<file path="src/rtl/sccb_target.sv">
// sccb_target -- SCCB responder (camera side of the bus).
//
// Oversamples SIO_C / SIO_D on clk, detects start and stop conditions,
// decodes the device ID, sub-address and write data, and presents an 8-bit
// register port. Handles the 3-phase write, the 2-phase address-set write
// and the 2-phase read (target drives 8 data bits, master answers NA).
//
// Ports
//   clk            system clock (single domain)
//   rst            synchronous active-high reset
//   sccb_clk_in    SIO_C pin, asynchronous to clk
//   sccb_data_in   SIO_D pin, asynchronous to clk
//   sccb_data_out  value driven on SIO_D while sccb_data_en=1, else 1
//   sccb_data_en   1 = target drives SIO_D
//   reg_addr       latched sub-address
//   reg_wdata      write data, valid while reg_we=1
//   reg_we         one-cycle write strobe
//   reg_re         one-cycle read request for reg_addr
//   reg_rdata      read data, valid the cycle after reg_re
//   busy           1 from start detect until stop detect
module sccb_target #(
   parameter logic [6:0] DEV_ID = 7'h3C,
   parameter bit         ACK_EN = 1'b1
) (
   input  logic       clk,
   input  logic       rst,
   input  logic       sccb_clk_in,
   input  logic       sccb_data_in,
   output logic       sccb_data_out,
   output logic       sccb_data_en,
   output logic [7:0] reg_addr,
   output logic [7:0] reg_wdata,
   output logic       reg_we,
   output logic       reg_re,
   input  logic [7:0] reg_rdata,
   output logic       busy
);

   typedef enum logic [3:0] {
      S_IDLE, S_ID, S_ID_X, S_SUB, S_SUB_X,
      S_WDATA, S_WDATA_X, S_RDATA, S_RD_NA, S_IGNORE
   } state_t;

   // Index 0 = SIO_C, index 1 = SIO_D.
   logic [1:0] pin_in;
   logic [1:0] sync_bus;
   logic [1:0] hist_bus;

   assign pin_in = {sccb_data_in, sccb_clk_in};

   // Two-flop synchronizer plus one history flop per line. Reset to 1 so
   // an idle (pulled-up) bus produces no edges when reset is released.
   genvar gi;
   generate
      for (gi = 0; gi < 2; gi++) begin : g_sync
         logic meta_reg;
         logic sync_reg;
         logic hist_reg;
         always_ff @(posedge clk) begin
            if (rst) begin
               meta_reg <= 1'b1;
               sync_reg <= 1'b1;
               hist_reg <= 1'b1;
            end else begin
               meta_reg <= pin_in[gi];
               sync_reg <= meta_reg;
               hist_reg <= sync_reg;
            end
         end
         assign sync_bus[gi] = sync_reg;
         assign hist_bus[gi] = hist_reg;
      end
   endgenerate

   logic scl, scl_d, sda, sda_d;
   logic scl_rise, scl_fall, start_det, stop_det;

   assign scl      = sync_bus[0];
   assign scl_d    = hist_bus[0];
   assign sda      = sync_bus[1];
   assign sda_d    = hist_bus[1];
   assign scl_rise = scl & ~scl_d;
   assign scl_fall = ~scl & scl_d;
   // SIO_C must be high on both samples so an SIO_D edge that coincides
   // with an SIO_C edge is not mistaken for a start/stop.
   assign start_det = scl & scl_d & sda_d & ~sda;
   assign stop_det  = scl & scl_d & ~sda_d & sda;

   state_t     state_reg, state_next;
   logic [2:0] bit_cnt_reg, bit_cnt_next;
   logic [7:0] shift_reg, shift_next;
   logic [7:0] tx_reg, tx_next;
   logic [7:0] addr_reg, addr_next;
   logic [7:0] wdata_reg, wdata_next;
   logic       x_half_reg, x_half_next;   // byte-ending fall already seen
   logic       rw_reg, rw_next;
   logic       drv_en_reg, drv_en_next;
   logic       drv_bit_reg, drv_bit_next;
   logic       we_reg, we_next;
   logic       re_reg, re_next;
   logic       re_d_reg;
   logic       busy_reg, busy_next;
   logic [7:0] rx_byte;

   assign rx_byte = {shift_reg[6:0], sda};

   always_comb begin
      state_next   = state_reg;
      bit_cnt_next = bit_cnt_reg;
      shift_next   = shift_reg;
      // Read data arrives the cycle after reg_re; load it into the shifter.
      tx_next      = re_d_reg ? reg_rdata : tx_reg;
      addr_next    = addr_reg;
      wdata_next   = wdata_reg;
      x_half_next  = x_half_reg;
      rw_next      = rw_reg;
      drv_en_next  = drv_en_reg;
      drv_bit_next = drv_bit_reg;
      we_next      = 1'b0;
      re_next      = 1'b0;
      busy_next    = busy_reg;

      if (start_det) begin
         state_next   = S_ID;
         bit_cnt_next = 3'd7;
         x_half_next  = 1'b0;
         drv_en_next  = 1'b0;
         drv_bit_next = 1'b1;
         busy_next    = 1'b1;
      end else if (stop_det) begin
         state_next   = S_IDLE;
         x_half_next  = 1'b0;
         drv_en_next  = 1'b0;
         drv_bit_next = 1'b1;
         busy_next    = 1'b0;
      end else begin
         case (state_reg)
            S_ID, S_SUB, S_WDATA: begin
               if (scl_rise) begin
                  shift_next   = rx_byte;
                  bit_cnt_next = bit_cnt_reg - 3'd1;   // wraps to 7 for the next byte
                  if (bit_cnt_reg == 3'd0) begin
                     x_half_next = 1'b0;
                     if (state_reg == S_ID) begin
                        if (rx_byte[7:1] == DEV_ID) begin
                           state_next = S_ID_X;
                           rw_next    = rx_byte[0];
                           re_next    = rx_byte[0];
                        end else begin
                           state_next = S_IGNORE;
                        end
                     end else if (state_reg == S_SUB) begin
                        addr_next  = rx_byte;
                        state_next = S_SUB_X;
                     end else begin
                        wdata_next = rx_byte;
                        we_next    = 1'b1;
                        state_next = S_WDATA_X;
                     end
                  end
               end
            end
            S_ID_X, S_SUB_X, S_WDATA_X: begin
               if (scl_fall) begin
                  if (!x_half_reg) begin
                     // Fall that ends the byte: start of the X bit.
                     x_half_next = 1'b1;
                     if (ACK_EN) begin
                        drv_en_next  = 1'b1;
                        drv_bit_next = 1'b0;
                     end
                  end else begin
                     // Fall that ends the X bit.
                     x_half_next  = 1'b0;
                     bit_cnt_next = 3'd7;
                     drv_en_next  = 1'b0;
                     drv_bit_next = 1'b1;
                     if (state_reg == S_ID_X) begin
                        if (rw_reg) begin
                           state_next   = S_RDATA;
                           drv_en_next  = 1'b1;
                           drv_bit_next = tx_reg[7];
                           tx_next      = {tx_reg[6:0], 1'b1};
                        end else begin
                           state_next = S_SUB;
                        end
                     end else if (state_reg == S_SUB_X) begin
                        state_next = S_WDATA;
                     end else begin
                        state_next = S_IGNORE;
                     end
                  end
               end
            end
            S_RDATA: begin
               if (scl_fall) begin
                  if (bit_cnt_reg == 3'd0) begin
                     drv_en_next  = 1'b0;
                     drv_bit_next = 1'b1;
                     state_next   = S_RD_NA;
                  end else begin
                     drv_bit_next = tx_reg[7];
                     tx_next      = {tx_reg[6:0], 1'b1};
                     bit_cnt_next = bit_cnt_reg - 3'd1;
                  end
               end
            end
            S_RD_NA: begin
               if (scl_rise) begin
                  state_next = S_IGNORE;
               end
            end
            default: begin
            end
         endcase
      end
   end

   always_ff @(posedge clk) begin
      if (rst) begin
         state_reg   <= S_IDLE;
         bit_cnt_reg <= 3'd0;
         shift_reg   <= 8'h00;
         tx_reg      <= 8'hFF;
         addr_reg    <= 8'h00;
         wdata_reg   <= 8'h00;
         x_half_reg  <= 1'b0;
         rw_reg      <= 1'b0;
         drv_en_reg  <= 1'b0;
         drv_bit_reg <= 1'b1;
         we_reg      <= 1'b0;
         re_reg      <= 1'b0;
         re_d_reg    <= 1'b0;
         busy_reg    <= 1'b0;
      end else begin
         state_reg   <= state_next;
         bit_cnt_reg <= bit_cnt_next;
         shift_reg   <= shift_next;
         tx_reg      <= tx_next;
         addr_reg    <= addr_next;
         wdata_reg   <= wdata_next;
         x_half_reg  <= x_half_next;
         rw_reg      <= rw_next;
         drv_en_reg  <= drv_en_next;
         drv_bit_reg <= drv_bit_next;
         we_reg      <= we_next;
         re_reg      <= re_next;
         re_d_reg    <= re_reg;
         busy_reg    <= busy_next;
      end
   end

   assign sccb_data_en  = drv_en_reg;
   assign sccb_data_out = drv_en_reg ? drv_bit_reg : 1'b1;
   assign reg_addr      = addr_reg;
   assign reg_wdata     = wdata_reg;
   assign reg_we        = we_reg;
   assign reg_re        = re_reg;
   assign busy          = busy_reg;

endmodule
</file>
<file path="config.mk">
export PLATFORM = asap7
export DESIGN_NAME = sccb_target
export DESIGN_NICKNAME = d
export VERILOG_FILES = /design/src/rtl/sccb_target.sv
export SDC_FILE = /design/constraint.sdc
export NUM_CORES = 1
export LEC_CHECK = 0
export ABC_AREA = 1
export BUFFER_PORTS_ARGS = -buffer_cell BUFx2_ASAP7_75t_R
export CORE_MARGIN = 1
export CORE_UTILIZATION = 64
export CORNER = BC
export CTS_CLUSTER_DIAMETER = 10
export DETAILED_ROUTE_END_ITERATION = 10
export PLACE_DENSITY = 0.87
export SETUP_SLACK_MARGIN = 40.0
export SLEW_MARGIN = 15
export SYNTH_ARGS = -nofsm -noshare
export SYNTH_HDL_FRONTEND = slang
export SYNTH_SLANG_ARGS = --single-unit
</file>
<file path="constraint.sdc">
# times in ps, capacitances in fF
create_clock -name clk -period 350 [get_ports clk]
set_clock_uncertainty 10 [all_clocks]
set_input_delay 17.5 -clock clk [delete_from_list [all_inputs] [get_ports clk]]
set_output_delay 17.5 -clock clk [all_outputs]
set_load 5 [all_outputs]
</file>
==> results of run 1 <==
-- Yosys cell counts (all sizes together), types with 3 or more instances --
master / number / share of area (%)
OR4: 6 / 1.4
NAND3: 10 / 3.8
NOR2: 31 / 7.1
DFFHQN: 52 / 36
OA21: 4 / 0.96
AND3: 6 / 1.3
INV: 58 / 6.4
AND2: 10 / 2.5
OR2: 3 / 0.62
AOI21: 20 / 5.5
AO21: 5 / 1.0
NAND2: 87 / 19
BUF: 15 / 3.4
OA211: 23 / 6.3
OAI21: 9 / 2.5
-- metrics by stage --
step | cells | power (mW) | util (%) | setup slack [ps] | hold slack (ps)
after floorplan | 348 | 0.6242 | - | 123.6 | 12.05
after CTS | 449 | 0.7946 | 75.17 | 83.59 | 0.1211
after detailed placement | 424 | 0.6481 | 71.26 | 84.08 | 21.13
after global placement | 424 | 0.6444 | 71.26 | 87.23 | 20.63
after global routing | 450 | 0.8178 | 75.29 | 72.95 | 0.3118
final | 450 | 0.7947 | 75.29 | 79.82 | 1.731
-- worst max-delay path: stages, from the launching register on --
cell and delay [ps]:
DFFHQNx1 78, NOR2x1 21, NAND2x1 25, OR4x1 40
NAND2x2 32, NOR2x2 26, NAND2x1 14, NAND2x2 11
-- layout make-up --
cell class | count | area (um^2)
flip-flops and latches | 52 | 15.16
clock buffers | 6 | 0.8019
multi-input cells | 223 | 23.18
inverters | 58 | 2.741
fillers | 347 | 15.67
clock inverters | 2 | 0.4374
repair buffers | 51 | 3.732
well taps | 58 | 1.691
-- worst max path at each step --
stage                                    from              endpoint  slack [ps]  cells after the start
floorplan           state_reg[0]$_SDFFE_PP0P_  tx_reg[2]$_SDFF_PP1_         124                     10
global placement    state_reg[1]$_SDFFE_PP0P_  tx_reg[1]$_SDFF_PP1_          87                      7
detailed placement  state_reg[1]$_SDFFE_PP0P_  tx_reg[1]$_SDFF_PP1_          84                      7
CTS                 state_reg[1]$_SDFFE_PP0P_  tx_reg[2]$_SDFF_PP1_          84                      7
global route        state_reg[1]$_SDFFE_PP0P_  tx_reg[2]$_SDFF_PP1_          73                      7
finish              state_reg[1]$_SDFFE_PP0P_  tx_reg[2]$_SDFF_PP1_          80                      7
-- report_power, final --
group,switching (mW),internal (mW)
combinational,0.224,0.143
clock,0.0846,0.0645
sequential,0.0275,0.251
total,0.336,0.459
-- logic make-up (layout without fill, tap and decap cells) --
| family | Yosys count | count (layout) | synth area share [%] |
|---|---|---|---|
| AOI/OAI and AO/OA | 65 | 65 | 17.76 |
| xor gates and xnor gates | 2 | 2 | 0.7545 |
| buffers and inverters | 73 | 117 | 9.808 |
| DFF | 52 | 52 | 35.67 |
| and+or+nand+nor | 156 | 156 | 36.01 |
-- layer usage --
| layer | global-route usage (%) | up-vias |
|---|---|---|
| M4 | 3.122 | 26 |
| M6 | 0 | 0 |
| M1 | - | 1180 |
| M5 | 2.747 | 0 |
| M3 | 17.93 | 145 |
| M2 | 21.03 | 1513 |
| M7 | 0 | - |
-- repair_timing --
item | 4_1_cts | 5_1_grt
endpoints found under the setup margin | 0 | 0
resized for setup | 0 | 0
endpoints found under the hold margin | 14 | 1
hold buffers | 17 | 1
==> results.md, run 1 <==
* Status: finished clean
* Drt pass-1 iters at 3
* Arrival @ worst endpoint at about 300 ps
* R2R cell count at 7
* Area Overhead vs Synth at 12.31%
* Placed Area at roughly 45 um^2
* Clock Path Buffers at 2
* Yosys warning total at 1
* TritonCTS buffer count at 5
* Synthesized area at ~43 um^2
* Most frequent cells in the layout: 81 x NAND2x1, 55 x BUFx2, 52 x DFFHQNx1, 50 x INVx1, 26 x NOR2x1
* Cells after synthesis at roughly 350
* IO buf count at 32
* Width of the die at 10.15 um
* Initial Util at between 60% and 70%
* PD cells at ~17,000 nW/um^2
* Die Height at slightly above 10 um
* H-tree depth at 2
* Synth Flop Type: DFFHQNx1
* Worst Tran Pin Value at 104.4 ps
* Worst vdd ir at 4583 uV
* Routed Antenna Nets at 0
* Total GRT Usage at under 10%
* Synth Register Bits at 52
* Crit Path Class: flop to flop
* M2 wire length at 275 um
* Slew Limit Headroom at roughly 67%
* Final hold violations at 0
* Distinct cell type count after synthesis at 32
* Highest routed layer: M5
* Die area at 103.0 um^2
* Fmax at 3701 MHz
* Total grt overflow at 0
* Std cell rows at 29
* I/O pins at 33
* Global-route wire length before repair at 1208 um
* TNS Setup at 0 ps
* Worst min path class: input pin to flop
* Leading cell type in the layout, fill and taps excluded: NAND2x1
* Vias at ~2,900
* Worst r2r src: state_reg[1]$_SDFFE_PP0P_
* Gpl congestion at 0.5894
* M3 wire length at roughly 360 um
* Vias in the first global route at between 2,000 and 3,000
* R2R setup slack at 80 ps
* Diode count at 0
* Core ar. at roughly 63 um^2
* Clock slew at reported path FFs at around 40 ps
* # clock sinks at 52
* LEAKAGE at 30.71 nW
* Period Utilization, post-route at ~77%
* CTS tree: done
* Worst Path Required at between 300 and 400 ps
* Post-route DRC at 0
* Post-Syn Nets at between 300 and 400
* Hold path start: reg_rdata[1]
* Final max-slew violation count at 0
* Reg-to-Reg End: tx_reg[2]$_SDFF_PP1_
* M4 WL at approximately 70 um
* Layout net count at approximately 400
* Final WL at about 730 um
* Via-per-instance ratio at roughly 6.4
* Share of post-route cells with drive strength above 1 at between 30% and 40%
* Setup crit start kind: flop
* Total of max-cap violations at 0
* Async set-or-reset flop fraction in the synthesized netlist at 0%
* Setup-failing EPs final at 0
* Hold endpoint: tx_reg[1]$_SDFF_PP1_
* Drt first-iter violations at 42
* Clock latency on the worst-skew pair at approximately 46 ps
* Clk Tree Root Cell: BUFx2
* Largest net degree at the start of global routing at 31
* Placed wire-length estimate at about 520 um
* Wirelength per Cell at ~1.6 um
* Crit path max fanout at 11
* Setup Fix Bufs, Post-CTS at 0
* Sequential element share of the synthesized area at between 30 and 40%
* Fin area at 47.75 um^2
* Hold Crit Depth at 5
* RSZ-0062 raised after global routing: false
* Syn_area_per_cell at around 0.12 um^2
* Minimum clock period after layout at between 200 and 300 ps
* Crit. End Element: flop
(Power assumes the default switching activity.)
==> run 2: changes to the inputs <==
--- a/config.mk
+++ b/config.mk
@@ -8,11 +8,11 @@
 export ABC_AREA = 1
 export BUFFER_PORTS_ARGS = -buffer_cell BUFx2_ASAP7_75t_R
 export CORE_MARGIN = 1
-export CORE_UTILIZATION = 64
+export CORE_UTILIZATION = 59
 export CORNER = BC
 export CTS_CLUSTER_DIAMETER = 10
 export DETAILED_ROUTE_END_ITERATION = 10
-export PLACE_DENSITY = 0.87
+export PLACE_DENSITY = 0.81
 export SETUP_SLACK_MARGIN = 40.0
 export SLEW_MARGIN = 15
 export SYNTH_ARGS = -nofsm -noshare
==> constraint.sdc (replaced) <==
# times in ps, capacitances in fF
create_clock -name clk -period 280 [get_ports clk]
set_clock_uncertainty 10 [all_clocks]
set_input_delay 14 -clock clk [delete_from_list [all_inputs] [get_ports clk]]
set_output_delay 14 -clock clk [all_outputs]
set_load 5 [all_outputs]
==> results.md, run 2 (synthesis results as in run 1) <==
* Period Utilization, post-route at between 80% and 90%
* Total of max-cap violations at 0
* Clk network pwr share at a little over an eighth
* Vias in the first global route at about 2,700
* RSZ-0062 raised after global routing: false
* TritonCTS buffer count at 5
* Arrival @ worst endpoint at approximately 260 ps
* Routed Antenna Nets at 0
* Drt first-iter violations at 55
* DP Worst Slack at around 40 ps
* TNS Setup at 0 ps
* Global-route wire length before repair at approximately 1200 um
* Fin area at roughly 48 um^2
* WHS at roughly 0.67 ps
* Clk Tree Root Cell: BUFx2
* Std cell rows at 31
* Total grt overflow at 0
* Most frequent cells in the layout: 81 x NAND2x1, 58 x BUFx2, 50 x INVx1, 49 x DFFHQNx1, 26 x NOR2x1
* Final max-slew violation count at 0
* Post-route DRC at 0
* Hold endpoint: tx_reg[3]$_SDFF_PP1_
* Reg-to-Reg End: state_reg[3]$_SDFFE_PP0P_
* R2R setup slack at 47 ps
* Fill count at between 300 and 400
* Initial Util at 60.30%
* IO buf count at 32
* Crit path max fanout at 6
* Largest net degree at the start of global routing at 31
* Internal power at between 0.5 and 0.6 mW
* Leading cell type in the layout, fill and taps excluded: NAND2x1
* Worst vdd ir at between 4000 and 5000 uV
* Core ar. at 70.51 um^2
* I/O pins at 33
* Setup ws final at 47.01 ps
* Minimum clock period after layout at 233.0 ps
* Most used cell, CP: NOR2x1
* Fmax at ~4300 MHz
* Vias at about 2,900
* Setup-failing EPs final at 0
* Final hold violations at 0
* R2R cell count at 10
* CP bufs+invs at 1
* Hold Crit Depth at 6
* Final WL at just over 700 um
* Clock Path Buffers at 2
* Critical-path cell list: INVx3 -> NAND2x1 -> NOR2x1 -> NOR2x1 -> NAND2x2 -> NOR2x1 -> NOR2x2 -> NAND2x2 -> OAI21x1 -> NOR2x2
* Crit. End Element: flop
* P_sw at 0.4160 mW
* Gpl congestion at 0.5801
* Total GRT Usage at a little over 8%
* Crit Path Class: flop to flop
* Worst r2r src: state_reg[2]$_SDFFE_PP0P_
* Worst min path class: input pin to flop
* Design Power at ~0.97 mW
* Via-per-instance ratio at 6.187
* Layout net count at just over 400
* # clock sinks at 52
* Gate power share at approximately 51%
* H-tree depth at 2
* Placed insts at 432
* LEAKAGE at around 32 nW
* Top delay family on crit path: simple AND/OR/NAND/NOR gates
* Worst Tran Pin Value at ~110 ps
* Clock slew at reported path FFs at 36 ps
* Max stage delay cell, worst path: DFFHQNx2
* Post-route insts no fill at roughly 470
* Area Overhead vs Synth at 14.06%
* Diode count at 0
* Placed wire-length estimate at around 520 um
* Drt pass-1 iters at 4
* Clock latency on the worst-skew pair at 43 ps
* Sequential Power Share at between 30% and 40%
* Worst Path Required at between 300 and 400 ps
* CTS tree: done
* Placed Area at between 40 and 50 um^2
* Slew Limit Headroom at 66.17%
* Finished Core Util at around 70%
* Hold path start: reg_rdata[3]
* Sw Share at 42.84%
* PD cells at about 20,000 nW/um^2
* Width of the die at roughly 10 um
* Status: finished clean
* Setup crit start kind: flop
* Die area at approximately 110 um^2
* Largest stage delay, worst path at around 55 ps
* Share of post-route cells with drive strength above 1 at 34.16%
* Wirelength per Cell at 1.547 um
* Die Height at ~10 um
==> run 2: timing repair <==
item                                   CTS  global route
setup endpoints to repair                4             9
resized for setup                        1             2
setup buffers                            0             6
hold buffers                            19             1
endpoints found under the hold margin   14             1
pin swaps                                0             1
==> run 2: how the worst max path moves through the flow <==
| stage | startpoint | end | slack, ps | depth (start not counted) |
|---|---|---|---|---|
| 6_report | state_reg[2]$_SDFFE_PP0P_ | state_reg[3]$_SDFFE_PP0P_ | 47 | 10 |
| 5_1_grt | state_reg[2]$_SDFFE_PP0P_ | state_reg[1]$_SDFFE_PP0P_ | 39 | 10 |
| 4_1_cts | state_reg[3]$_SDFFE_PP0P_ | state_reg[1]$_SDFFE_PP0P_ | 40 | 9 |
| 3_5_place_dp | state_reg[3]$_SDFFE_PP0P_ | state_reg[1]$_SDFFE_PP0P_ | 40 | 9 |
| 3_3_place_gp | state_reg[3]$_SDFFE_PP0P_ | state_reg[3]$_SDFFE_PP0P_ | 40 | 9 |
| 2_1_floorplan | state_reg[0]$_SDFFE_PP0P_ | tx_reg[2]$_SDFF_PP1_ | 54 | 10 |
==> run 2: metal layers <==
| layer | vias up | part of all wire (%) | global-route usage, % | wire length (um) |
|---|---|---|---|---|
| M1 | 1204 | - | - | - |
| M2 | 1495 | 39 | 17.85 | 278 |
| M5 | 0 | 2.6 | 1.836 | 19 |
| M4 | 24 | 9.7 | 2.535 | 70 |
| M7 | - | 0 | 0 | 0 |
| M3 | 160 | 49 | 16.73 | 353 |
| M6 | 0 | 0 | 0 | 0 |
==> run 2: power groups by stage <==
stage          clock network (mW)  registers [mW]  logic, mW
2_1_floorplan                   0           0.349      0.431
3_3_place_gp                    0           0.355      0.452
3_5_place_dp                    0           0.356      0.456
4_1_cts                     0.132           0.346      0.462
5_1_grt                     0.140           0.348      0.514
6_report                    0.130           0.347      0.494
==> run 2: cell type report <==
| class | instances | area, um^2 | share of cell area [%] |
|---|---|---|---|
| Clock buffer | 6 | 0.4374 | 0.9020 |
| Clock inverter | 2 | 0.1895 | 0.3909 |
| Inverter | 58 | 2.741 | 5.652 |
| Multi-Input combinational cell | 223 | 23.18 | 47.81 |
| Sequential cell | 52 | 15.21 | 31.36 |
| Tap cell | 62 | 1.808 | 3.728 |
| Timing Repair Buffer | 63 | 4.928 | 10.16 |
==> run 2: worst reg2reg max path, stage by stage, from the launching register on <==
cell	delay (ps)
DFFHQNx2	55
INVx3	12
NAND2x1	21
NOR2x1	26
NOR2x1	18
NAND2x2	14
NOR2x1	15
NOR2x2	13
NAND2x2	18
OAI21x1	14
NOR2x2	8
